## config.mk

```make
export PLATFORM = asap7
export DESIGN_NAME = oam_dma_ctrl
export DESIGN_NICKNAME = d
export VERILOG_FILES = /design/src/rtl/sm83_bus_pkg.sv /design/src/rtl/oam_dma_ctrl.sv
export SDC_FILE = /design/constraint.sdc
export NUM_CORES = 1
export LEC_CHECK = 0
export BUFFER_PORTS_ARGS = -buffer_cell BUFx2_ASAP7_75t_R
export CORE_ASPECT_RATIO = 0.75
export CORE_UTILIZATION = 41
export CORNER = BC
export CTS_CLUSTER_SIZE = 16
export DETAILED_ROUTE_END_ITERATION = 10
export HOLD_SLACK_MARGIN = 12.0
export PLACE_DENSITY = 0.66
export SYNTH_ARGS = -nofsm -noshare
export SYNTH_HDL_FRONTEND = slang
export SYNTH_SLANG_ARGS = --single-unit
```

## constraint.sdc

```tcl
# times in ps, capacitances in fF
create_clock -name clk -period 215 [get_ports clk]
set_input_delay 21.5 -clock clk [delete_from_list [all_inputs] [get_ports clk]]
set_output_delay 21.5 -clock clk [all_outputs]
set_load 0.5 [all_outputs]
```

## src/rtl/sm83_bus_pkg.sv

```systemverilog
// Shared definitions for the sm83 memory-bus glue: DMA state encoding,
// fixed register/region addresses and the echo-RAM source folding rule.
package sm83_bus_pkg;

  typedef enum logic [1:0] {
    ST_IDLE   = 2'd0,
    ST_START  = 2'd1,
    ST_ACTIVE = 2'd2,
    ST_DRAIN  = 2'd3
  } dma_state_t;

  localparam logic [15:0] DMA_REG_ADDR = 16'hFF46;
  localparam logic [15:0] HI_BASE      = 16'hFF00;
  localparam logic [7:0]  OAM_LEN      = 8'd160;
  localparam logic [7:0]  OAM_LAST     = OAM_LEN - 8'd1;
  localparam logic [7:0]  OPEN_BUS     = 8'hFF;
  localparam logic [7:0]  ECHO_PAGE    = 8'hE0;

  // Pages 0xE0..0xFF alias work RAM 0x20 pages lower.
  function automatic logic [7:0] dma_src_page(input logic [7:0] src);
    return (src >= ECHO_PAGE) ? (src - 8'h20) : src;
  endfunction

endpackage

```

## src/rtl/oam_dma_ctrl.sv

```systemverilog
// OAM DMA engine and single-port bus arbiter between the sm83 core and main
// memory; copies 160 bytes into OAM while fencing the CPU to 0xFF00-0xFFFF.
module oam_dma_ctrl
  import sm83_bus_pkg::*;
(
  input  logic        clk,
  input  logic        rst,
  input  logic [15:0] cpu_addr,
  input  logic [7:0]  cpu_d_out,
  input  logic        cpu_write,
  output logic [7:0]  cpu_d_in,
  output logic [15:0] mem_addr,
  output logic [7:0]  mem_d_out,
  output logic        mem_write,
  input  logic [7:0]  mem_d_in,
  output logic [7:0]  oam_addr,
  output logic [7:0]  oam_wdata,
  output logic        oam_we,
  output logic        dma_active
);

  dma_state_t state_q, state_d;
  logic [7:0] src_q, src_d;
  logic [7:0] idx_q, idx_d;
  logic       pend_vld_q, pend_vld_d;
  logic [7:0] pend_byte_q, pend_byte_d;
  logic [7:0] pend_idx_q, pend_idx_d;
  logic       dma_active_q, dma_active_d;

  logic reg_hit;
  logic cpu_hi;
  logic dma_busy;
  logic dma_rd;

  always_comb begin
    reg_hit  = (cpu_addr == DMA_REG_ADDR);
    cpu_hi   = (cpu_addr >= HI_BASE);
    dma_busy = (state_q == ST_ACTIVE) || (state_q == ST_DRAIN);
    // High-region CPU accesses win the port; the DMA read simply waits.
    dma_rd   = (state_q == ST_ACTIVE) && !cpu_hi;
  end

  always_comb begin
    mem_addr  = cpu_addr;
    mem_d_out = cpu_d_out;
    mem_write = cpu_write && !reg_hit;
    cpu_d_in  = mem_d_in;
    if (dma_rd) begin
      mem_addr  = {dma_src_page(src_q), idx_q};
      mem_write = 1'b0;
    end else if (dma_busy && !cpu_hi) begin
      mem_write = 1'b0;
    end
    if (reg_hit) begin
      cpu_d_in = src_q;
    end else if (dma_busy && !cpu_hi) begin
      cpu_d_in = OPEN_BUS;
    end
  end

  always_comb begin
    state_d     = state_q;
    src_d       = src_q;
    idx_d       = idx_q;
    pend_vld_d  = 1'b0;
    pend_byte_d = pend_byte_q;
    pend_idx_d  = pend_idx_q;
    case (state_q)
      ST_IDLE:  state_d = ST_IDLE;
      ST_START: state_d = ST_ACTIVE;
      ST_ACTIVE: begin
        if (dma_rd) begin
          pend_vld_d  = 1'b1;
          pend_byte_d = mem_d_in;
          pend_idx_d  = idx_q;
          idx_d       = idx_q + 8'd1;
          if (idx_q == OAM_LAST) state_d = ST_DRAIN;
        end
      end
      ST_DRAIN: state_d = ST_IDLE;
      default:  state_d = ST_IDLE;
    endcase
    // A register write restarts from any state; a pending OAM write still
    // drains this cycle because the outputs come from the pend flops.
    if (cpu_write && reg_hit) begin
      src_d   = cpu_d_out;
      idx_d   = 8'd0;
      state_d = ST_START;
    end
    dma_active_d = (state_d != ST_IDLE);
  end

  always_ff @(posedge clk or posedge rst) begin
    if (rst) begin
      state_q      <= ST_IDLE;
      src_q        <= 8'hFF;
      idx_q        <= 8'd0;
      pend_vld_q   <= 1'b0;
      dma_active_q <= 1'b0;
    end else begin
      state_q      <= state_d;
      src_q        <= src_d;
      idx_q        <= idx_d;
      pend_vld_q   <= pend_vld_d;
      dma_active_q <= dma_active_d;
    end
  end

  always_ff @(posedge clk) begin
    pend_byte_q <= pend_byte_d;
    pend_idx_q  <= pend_idx_d;
  end

  assign oam_we     = pend_vld_q;
  assign oam_addr   = pend_idx_q;
  assign oam_wdata  = pend_byte_q;
  assign dma_active = dma_active_q;

endmodule

```

* Yosys cells after proc, flatten, opt, wreduce, memory -nomap -nowiden
Index checks and enable logic that the tools add are counted.
** Word-level totals
- Register bits :: 36
- Input bits :: 35
- Output and inout bits :: 51
- Word-level logic and storage cells :: 45
** Operators by class
- $add $sub $neg :: 2
- Magnitude comparators :: 2
- Eq/ne operators :: 5
- Muxes and demuxes :: 15
- Reduce and logical (&&, ||, !) cells :: 14
** Operator list (count)
- 8-bit 2-to-1 mux :: 6
- 16-bit == test, second input constant :: 1
- 16-bit >= comparator, second input constant :: 1
- 16-bit 2-to-1 mux :: 1
- 8-bit by 1-bit adder with 8-bit output, second input constant :: 1
- 8-bit == test, second input constant :: 1
- 8-bit >= comparator, second input constant :: 1
- 8-bit by 6-bit subtractor with 8-bit output, second input constant :: 1
- 2-bit 2-to-1 mux :: 3
- 2-bit one-hot mux with 3 select lines :: 1
- 2-bit nonzero test :: 3
- 2-bit == test, second input constant :: 2
- 1-bit logical AND :: 4
- 1-bit 2-to-1 mux :: 4
- 2-bit AND reduction :: 2
- 2-bit by 1-bit == test with 1-bit output, second input constant :: 1
- 1-bit zero test :: 2
- 2-bit zero test :: 1
- 2-bit OR reduction :: 1
- 1-bit logical OR :: 1

* Depth between registers and ports, before layout
Gate-level depths: netlist (run 1).
- Depth after elaboration :: 7
- Gate-level depth with buffers :: 6
- Gate-level depth less buffers :: 5

* Least setup slack after synthesis (run 1)
OpenSTA, ideal clock, no wires.
- Path type :: register to register
- Start :: register idx_q[0]
- End :: register idx_q[7]
- Setup time :: 14.8 ps
- Data arrival time :: 150.9 ps
- Data required time :: 200.2 ps
- Path slack :: 49.3 ps
- Cell stages (with the launch flop) :: 5
- Buffers on the path :: 0
- Period minus slack after synthesis :: 165.7 ps
- Path through :: DFFASRHQNx1 > NOR2x1 > AND5x1 > AO31x2 > OA211x2
** On the way
- Word-level cells in the longest chain between the ends :: 4
** RTL lines
- start: declaration :: line oam_dma_ctrl.sv:24 : logic [7:0] idx_q, idx_d;
- start signal: assignment :: line oam_dma_ctrl.sv:103 : idx_q <= idx_d;
- 8-bit by 1-bit adder with 8-bit output :: line oam_dma_ctrl.sv:76 : idx_d = idx_q + 8'd1;
- 8-bit 2-to-1 mux :: line oam_dma_ctrl.sv:72 : if (dma_rd) begin
- 8-bit 2-to-1 mux :: line oam_dma_ctrl.sv:68 : case (state_q)
- 8-bit 2-to-1 mux :: line oam_dma_ctrl.sv:85 : if (cpu_write && reg_hit) begin
No other way between the ends. The select of a mux whose other input is x is not followed.
A chain may end at the register's enable or synchronous reset.

* Final worst setup path (run 1)
- Start :: register state_q[0]
- End :: output mem_addr[0]
** On the way
- Word-level cells in the longest chain between the ends :: 3
** RTL lines
- start: declaration :: line oam_dma_ctrl.sv:22 : dma_state_t state_q, state_d;
- start signal: assignment :: line oam_dma_ctrl.sv:101 : state_q <= state_d;
- 2-bit == test :: line oam_dma_ctrl.sv:40 : dma_rd = (state_q == ST_ACTIVE) && !cpu_hi;
- 1-bit logical AND :: line oam_dma_ctrl.sv:40
- 16-bit 2-to-1 mux :: line oam_dma_ctrl.sv:48 : if (dma_rd) begin
- end: declaration :: line oam_dma_ctrl.sv:12 : output logic [15:0] mem_addr,
No other way between the ends.

==> flow_summary_export.csv, run 1 <==
group,metric,value,unit
worst_setup_path,criticalPathCategory,"reg2out",
finish,fin_util,0.554,
pwr,power.density,29000,nW/µm²
finish,instances_no_fill,410,
sta,setup_ws,-5.69,ps
sta,hold_viol,0,
sta,rsz0062_at_grt,"true",
sta,max_freq,4530,MHz
drt,drt_wl_total,745,µm
finish,drive_above_1_share,0.489,
floorplanning,top_level_ports,86,
clock_network,insertion_delay,38,ps
sta,tightest_slew,87.6,ps
place,place_ws,6.13,ps
worst_setup_path,critical_path.startpoint_type,"register",
drt,dr_wl_m4,76,µm
grt,grt_usage,0.0796,
synthesis,avgSynthCellArea,0.126,µm²
clock_network,cts_root_buffer,"BUFx2",
sta,period_needed,221,ps
worst_setup_path,slowest_stage,"DFFASRHQNx1",
worst_setup_path,required,194,ps
finish,multiInputGateArea,14.4,µm²
floorplanning,initial_core_util,0.422,
clock_network,h-tree-depth,2,
drt,vias,2602,
pwr,clkPwrFrac,0.127,
finish,area_delta_synth_final,31.2,%
sta,finClkSkew,2.90,ps
clock_network,clk_path_buf_depth,2,
floorplanning,fp-row-count,27,
sta,setup_violations,8,
pwr,pwr-share-comb,0.520,
place,finalWeightedCongestion,0.537,
worst_setup_path,endpoint_kind,"output port",
drt,drc,0,
synthesis,syn_inst,242,
drt,wl_m2,334,µm
synthesis,synth_seq_cells,36,
finish,layout.nets,390,
floorplanning,core_area,72.4,µm²
worst_setup_path,arrival,199,ps
status,status,"complete, but fails checks",
drt,m3WireLength,294,µm
worst_setup_path,slowest_delay,52,ps
synthesis,yosysUniqueCellTypes,33,
clock_network,numCtsBuffers,5,
drt,top_layer,"M5",
synthesis,yosys_warnings,1,
sta,slew_headroom,0.726,
hold_path,hold_path_class,"in2reg",
sta,maxSlewViolCount,0,
place,io_buffers,85,
drt,drtIter0Drc,43,
floorplanning,die_h,9.48,µm
synthesis,ys_seq_area_frac,0.401,
status,violations,"setup timing",
clock_network,cts_sinks,36,
worst_setup_path,worstPathCellList,"INVx1 -> AO211x2 -> BUFx10 -> NOR2x1 -> AO21x1 -> BUFx2",
pwr,power.internal,0.000770,W
drt,antenna_left,0,
place,dp_hpwl,570,µm
place,placed_cells,389,
floorplanning,die_width,12.0,µm
sta,whs,16.5,ps
sta,finalCritPeriodShare,1.03,
drt,vias_per_cell,6.35,
flow_run,drv_cap,0,
synthesis,netlist_area,30.6,µm²
drt,wire_per_inst,1.82,µm
finish,regArea,12.2,µm²
grt,grt_pass1_wl,1.15,mm
finish,fillers,460,
grt,grt_max_degree,31,
worst_setup_path,path_max_fanout,30,
drt,dr.pass1.iters,4,
pwr,finalPower,0.00117,W
finish,num_antenna_cells,0,
clock_network,cts_tree,"done",
pwr,switching_share,0.339,
floorplanning,die_area,113,µm²
pwr,p_sw,0.000395,W
pwr,power_frac_seq,0.353,
pwr,total_leakage_power,24.0,nW
clock_network,cts.clk_slew.worst_paths,25,ps
pwr,ir_drop,9.60,mV
grt,overflow,0,
grt,grt_pass1_vias,2415,
[cell usage in the layout (no fill, tap or decap), types with 2 or more instances in the layout]
cell type      n
OA211x2        4
OA21x2        18
OR4x2          2
AND2x2        23
BUFx6f         2
TIEHIx1       20
AND3x1         4
NOR2x1         4
BUFx3         10
OAI21x1        2
NAND2x1       11
AND4x1        12
OR3x1          2
OR4x1          2
DFFHQNx1      16
OR5x1          9
BUFx2        100
OR2x2          3
AO221x1        8
AO31x2         2
AO21x1        25
DFFASRHQNx1   20
AND5x1         2
INVx1         43
[registers in the layout, summed over array words and instances, names as in the netlist]
name / flops
src_q: 8
dma_active: 1
state_q: 2
idx_q: 8
oam_wdata: 8
oam_we: 1
oam_addr: 8
[stage by stage]
| stage | instance area [µm²] | TNS [ps] |
|---|---|---|
| global placement | 38.2 | 0 |
| detailed placement | 38.2 | 0 |
| CTS | 40.0 | -10.1 |
| floorplan | 31.4 | 0 |
| finish | 40.1 | -17.9 |
| global route | 40.1 | -92.0 |
[layout make-up]
type	instances	share of cell area
clock buffer	8	0.0171
inverter	45	0.0512
multi-input combinational	140	0.360
sequential	36	0.305
tap	54	0.0392
tie	20	0.0218
timing repair buffer	106	0.203
timing repair inverter	1	0.00218
[Yosys cell counts, drive strengths merged]
master	count	area, µm²
INV	45	2.01
AO21	26	2.29
AND2	23	2.01
BUF	20	1.82
DFFASRHQN	20	7.58
OA21	18	1.84
DFFHQN	16	4.67
AND4	13	1.34
NAND2	11	0.962
OR5	9	1.05
AO221	8	1.17
AND3	4	0.350
NOR2	4	0.350
OA211	4	0.467
OR4	4	0.437
OR2	3	0.262
OR3	3	0.306
AND5	2	0.233
AO31	2	0.467
OAI21	2	0.233
AO211	1	0.233
AOI211	1	0.175
AOI21	1	0.117
TIEHI	1	0.0437
XOR2	1	0.160
[timing repair]
action                                 4_1_cts  5_1_grt
endpoints found under the hold margin       17        0
setup buffers                                1        1
cloned                                       1        0
gates resized for setup                      8        3
setup endpoints to repair                   16       16
pin swaps                                    0        1
hold buffers                                10        0
[power by group through the flow]
stage | logic (W) | clock network (W) | registers (W)
finish | 0.000607 | 0.000148 | 0.000411
global route | 0.000635 | 0.000156 | 0.000416
CTS | 0.000606 | 0.000149 | 0.000411
detailed placement | 0.000585 | 0 | 0.000420
global placement | 0.000583 | 0 | 0.000419
floorplan | 0.000434 | 0 | 0.000412
[layer usage]
metal  global-route usage  vias to the layer above
M2                  0.199                     1353
M4                 0.0300                       46
M6                      0                        0
M7                      0                        -
M1                      -                     1026
M3                  0.131                      177
M5                 0.0328                        0
[worst paths after layout]
path                         startpoint            to  slack, ps  depth (start not counted)
min in group asynchronous           rst    dma_active         21                          4
hold / removal             cpu_d_out[3]      src_q[3]         16                          3
setup reg to reg             state_q[0]      idx_q[3]         28                          7
hold reg to reg            oam_wdata[7]  oam_wdata[7]         45                          2
setup / recovery             state_q[0]   mem_addr[0]         -6                          6
max in group asynchronous           rst        oam_we        137                          5
[critical path, delay by kind of cell, from the launching register on]
kind | cells | cell delay [ps]
flip-flops | 1 | 52
buffers and inverters | 3 | 47
AO/OA/AOI/OAI | 2 | 43
AND/OR/NAND/NOR | 1 | 11
[logic make-up after synthesis]
group,Yosys count,share of synthesized area
AOI/OAI and AO/OA,63,0.228
xor gates and xnor gates,1,0.00525
buffers and inverters,65,0.125
DFF,36,0.401
other,1,0.00143
and+or+nand+nor,76,0.239
Power figures use the tool's default switching activity.
==> run 2, diff against run 1 <==
==> constraint.sdc (replaced) <==
# times in ps, capacitances in fF
create_clock -name clk -period 256 [get_ports clk]
set_input_delay 25.6 -clock clk [delete_from_list [all_inputs] [get_ports clk]]
set_output_delay 25.6 -clock clk [all_outputs]
set_load 0.5 [all_outputs]
==> run 2 against run 1 <==
The flow now finishes without violations. Hold slack gained 1.3 ps. Register-to-register slack improved by 44 ps. Sequential cell count is the same. Cell count fell by 2.7%. Utilization is 1.2 points lower. Critical endpoint is now mem_addr[13]. Largest cell class unchanged.
==> flow_summary_export.csv, run 2 (synthesized netlist as in run 1, its figures left out) <==
group,metric,value,unit
sta,slew_headroom,0.544,
worst_setup_path,critical_path.startpoint_type,"register",
clock_network,cts_root_buffer,"BUFx2",
drt,vias,2611,
finish,fillers,429,
clock_network,cts_setup_buffers,0,
clock_network,numCtsBuffers,5,
finish,multiInputGateArea,14.4,µm²
clock_network,cts_tree,"done",
worst_setup_path,endpoint_kind,"output port",
floorplanning,fp-row-count,27,
drt,drt_wl_total,722,µm
pwr,power.density,25400,nW/µm²
worst_setup_path,r2r.worst_path.cells,4,
status,status,"completed",
grt,grt_max_degree,40,
clock_network,cts.clk_slew.worst_paths,25,ps
sta,period_needed,241,ps
sta,maxSlewViolCount,0,
drt,drtIter0Drc,96,
floorplanning,initial_core_util,0.422,
finish,layout.nets,379,
drt,antenna_left,0,
clock_network,h-tree-depth,2,
finish,instances_no_fill,399,
sta,rsz0062_at_grt,"false",
pwr,total_leakage_power,22.5,nW
floorplanning,die_area,113,µm²
finish,drive_above_1_share,0.472,
floorplanning,die_width,12.0,µm
worst_setup_path,arrival,216,ps
clock_network,insertion_delay,39,ps
drt,vias_per_cell,6.54,
floorplanning,top_level_ports,86,
sta,tightest_slew,146,ps
floorplanning,core_area,72.4,µm²
worst_setup_path,required,230,ps
pwr,finalPower,0.000997,W
clock_network,cts_sinks,36,
drt,dr.pass1.iters,4,
sta,setup_violations,0,
place,dp_hpwl,551,µm
grt,grt_pass1_wl,1.15,mm
hold_path,hold_path_class,"in2async",
clock_network,clk_path_buf_depth,2,
drt,wire_per_inst,1.81,µm
finish,fin_area,39.2,µm²
place,io_buffers,85,
sta,final.setup.tns,0,ps
finish,mostFrequentLayoutCell,"BUFx2",
drt,drc,0,
floorplanning,die_h,9.48,µm
worst_setup_path,criticalPathCategory,"reg2out",
grt,grt_pass1_vias,2427,
pwr,ir_drop,7.95,mV
flow_run,drv_cap,0,
finish,num_antenna_cells,0,
sta,max_freq,4150,MHz
place,placed_cells,383,
sta,whs,17.8,ps
worst_setup_path,path_max_fanout,39,
sta,finClkSkew,3.43,ps
finish,final_cell_mix,"BUFx2, INVx1, AO21x1",
place,finalWeightedCongestion,0.538,
grt,overflow,0,
place,dpl_cell_area,37.6,µm²
grt,grt_usage,0.0789,
sta,hold_viol,0,
sta,finalCritPeriodShare,0.942,
finish,regArea,12.2,µm²
finish,area_delta_synth_final,28.3,%
run 2: cell types whose count changed in the layout (fill, tap and decap cells not counted), sizes merged:
cell	before	now
BUF	114	104
INV	46	45
run 2: critical path, stage by stage (launching register included):
cell	delay [ps]
DFFASRHQNx1	52
INVx1	11
AO211x2	23
INVx4	22
OA211x2	38
AO21x1	16
BUFx2	13
run 2: timing repair:
action	CTS	global route
gates resized for setup	0	1
hold endpoints to repair	8	0
hold buffers	8	0
setup endpoints to repair	0	1
run 2: path summary, 6_finish.rpt:
path / from / end / slack [ps]
max in group asynchronous: rst / src_q[1] / 181
setup / recovery: state_q[0] / mem_addr[13] / 15
min in group clk: cpu_d_out[5] / src_q[5] / 21
setup reg to reg: idx_q[0] / idx_q[7] / 72
hold / removal: rst / idx_q[6] / 18
hold reg to reg: oam_wdata[5] / oam_wdata[5] / 46
run 2: through the flow:
step	setup WS, ps	utilization
floorplan	88.1	-
global placement	33.8	0.519
detailed placement	33.2	0.519
CTS	6.03	0.541
global route	7.50	0.541
finish	14.7	0.541
run 2: final cells by class:
cell class	count	share of cell area
Tap cell	54	0.0401
Sequential cell	36	0.312
Multi-Input combinational cell	140	0.368
Clock buffer	8	0.0257
Tie cell	20	0.0223
Inverter	45	0.0517
Timing Repair Buffer	96	0.180
run 2: metal layers:
layer / GRT usage / vias up / wire [µm]
M1: - / 1004 / -
M2: 0.200 / 1369 / 314
M3: 0.131 / 193 / 289
M4: 0.0269 / 45 / 81
M5: 0.0294 / 0 / 37
M6: 0 / 0 / 0
M7: 0 / - / 0
run 2: power by group:
part,total (W),switching [W],internal [W],leakage (nW)
registers,0.000350,0.0000510,0.000299,4.63
logic,0.000478,0.000204,0.000274,17.0
clock network,0.000169,0.0000726,0.0000965,0.826
==> run 3, diff against run 2 <==
--- a/config.mk
+++ b/config.mk
@@ -9,6 +9,7 @@
 export CORE_ASPECT_RATIO = 0.75
 export CORE_UTILIZATION = 41
 export CORNER = BC
+export CTS_BUF_LIST = BUFx8_ASAP7_75t_R
 export CTS_CLUSTER_SIZE = 16
 export DETAILED_ROUTE_END_ITERATION = 10
 export HOLD_SLACK_MARGIN = 12.0
==> run 3 against run 2 <==
Sequential cell count unchanged. Utilization down 0.60 points. Clock skew down 1.6 ps. Cell count down 2.0%. Register-to-register slack better by 3 ps. Hold slack worse by 2.7 ps. First-iteration DRC count up 15%. Count of clock-buffer cells in the layout down 2. Via count down 0.88%. Global-route usage about the same. Clock power up 10%. Setup slack worse by 3.4 ps.
==> flow_summary_export.csv, run 3 (synthesized netlist as in run 1, its figures left out) <==
group,metric,value,unit
finish,instances_no_fill,391,
sta,hold_viol,0,
clock_network,h-tree-depth,2,
worst_setup_path,endpoint_kind,"output port",
worst_setup_path,critPathCapture,"mem_addr[13]",
hold_path,hold_path_class,"in2reg",
drt,drtIter0Drc,110,
finish,final_cell_mix,"BUFx2, INVx1, AO21x1",
grt,grt_use_m3,0.126,
floorplanning,die_h,9.48,µm
grt,m4_usage,0.0324,
place,io_buffers,85,
clock_network,holdBufCountCts,0,
clock_network,cts_sinks,36,
finish,num_antenna_cells,0,
drt,vias,2588,
worst_setup_path,slowest_delay,49,ps
clock_network,cts_setup_buffers,0,
pwr,power.density,26100,nW/µm²
worst_setup_path,criticalPathCategory,"reg2out",
sta,slew_headroom,0.535,
finish,area_delta_synth_final,26.8,%
finish,fin_area,38.8,µm²
floorplanning,fp-row-count,27,
hold_path,hold_start,"mem_d_in[7]",
worst_setup_path,rrSetupSlack,75,ps
pwr,total_leakage_power,22.3,nW
drt,dr.pass1.iters,4,
floorplanning,core_area,72.4,µm²
finish,fillers,431,
place,dp_hpwl,551,µm
sta,finClkSkew,1.88,ps
worst_setup_path,reg2reg_to,"idx_q[7]",
worst_setup_path,arrival,219,ps
grt,overflow,0,
flow_run,drv_cap,0,
finish,regArea,12.2,µm²
finish,layout.nets,371,
grt,grt_max_degree,40,
sta,period_needed,245,ps
place,finalWeightedCongestion,0.538,
worst_setup_path,slowest_stage,"DFFASRHQNx1",
finish,multiInputGateArea,14.4,µm²
grt,use_m2,0.200,
clock_network,insertion_delay,37,ps
drt,drc,0,
sta,tightest_slew,149,ps
sta,setup_violations,0,
clock_network,cts_tree,"done",
sta,max_freq,4090,MHz
clock_network,cts.clk_slew.worst_paths,12,ps
worst_setup_path,critical_path.startpoint_type,"register",
worst_setup_path,worstPathCellList,"INVx1 -> AO211x2 -> INVx3 -> OA211x2 -> AO21x1 -> BUFx2",
finish,drive_above_1_share,0.460,
status,status,"completed",
worst_setup_path,r2r.worst_path.cells,4,
sta,finalCritPeriodShare,0.956,
place,placed_cells,383,
drt,vias_per_cell,6.62,
place,dpl_cell_area,37.6,µm²
clock_network,cts.repair.resized,0,
grt,top_usage_layer,"M2",
place,place_ws,33.2,ps
clock_network,cts_root_buffer,"BUFx8",
floorplanning,die_width,12.0,µm
clock_network,clk_path_buf_depth,2,
sta,maxSlewViolCount,0,
floorplanning,initial_core_util,0.422,
drt,antenna_left,0,
sta,final.setup.tns,0,ps
drt,wire_per_inst,1.84,µm
sta,setup_ws,11.3,ps
clock_network,numCtsBuffers,5,
worst_setup_path,required,230,ps
grt,grt_pass1_wl,1.13,mm
grt,grt_usage,0.0791,
worst_setup_path,reg2reg_from,"idx_q[0]",
grt,grt_pass1_vias,2370,
drt,drt_wl_total,718,µm
finish,mostFrequentLayoutCell,"BUFx2",
floorplanning,top_level_ports,86,
worst_setup_path,path_max_fanout,39,
worst_setup_path,startpoint,"state_q[0]",
floorplanning,die_area,113,µm²
pwr,ir_drop,8.03,mV
sta,rsz0062_at_grt,"false",
[run 3: worst max-delay path, delay by kind of cell (launching register included)]
family	cells	cell delay, ps
buf+inv	3	52
compound gates	3	79
flops	1	49
[run 3: per-stage QoR]
stage	power [W]	util	hold slack, ps
5_1_grt	0.00105	0.535	14.1
4_1_cts	0.00102	0.535	15.0
3_3_place_gp	0.000832	0.519	44.7
3_5_place_dp	0.000835	0.519	44.9
2_1_floorplan	0.000710	-	40.4
6_report	0.00101	0.535	15.1
[run 3: worst min path at each step]
stage / to / slack [ps] / cells after the start
finish: oam_wdata[7] / 15 / 3
global route: oam_wdata[4] / 14 / 3
CTS: oam_wdata[5] / 15 / 3
detailed placement: oam_wdata[6] / 45 / 2
global placement: oam_wdata[1] / 45 / 2
floorplan: oam_wdata[1] / 40 / 2
[run 3: final cells by class]
class,instances,share of cell area
clock buffers,6,0.0271
clock inverters,2,0.00301
inverters,45,0.0519
multi-input cells,140,0.373
flip-flops and latches,36,0.316
well taps,54,0.0406
tie cells,20,0.0226
repair buffers,88,0.167
[run 3: routing by layer]
metal | wire (µm) | vias up
M1 | - | 988
M2 | 312 | 1343
M6 | 0 | 0
M5 | 42 | 0
M4 | 89 | 46
M7 | 0 | -
M3 | 274 | 211
[run 3: report_power, final]
group | total [W] | internal [W] | leakage, nW | switching (W)
clock | 0.000186 | 0.000108 | 0.978 | 0.0000777
combinational | 0.000475 | 0.000272 | 16.6 | 0.000202
sequential | 0.000352 | 0.000301 | 4.63 | 0.0000505
total | 0.00101 | 0.000682 | 22.3 | 0.000331
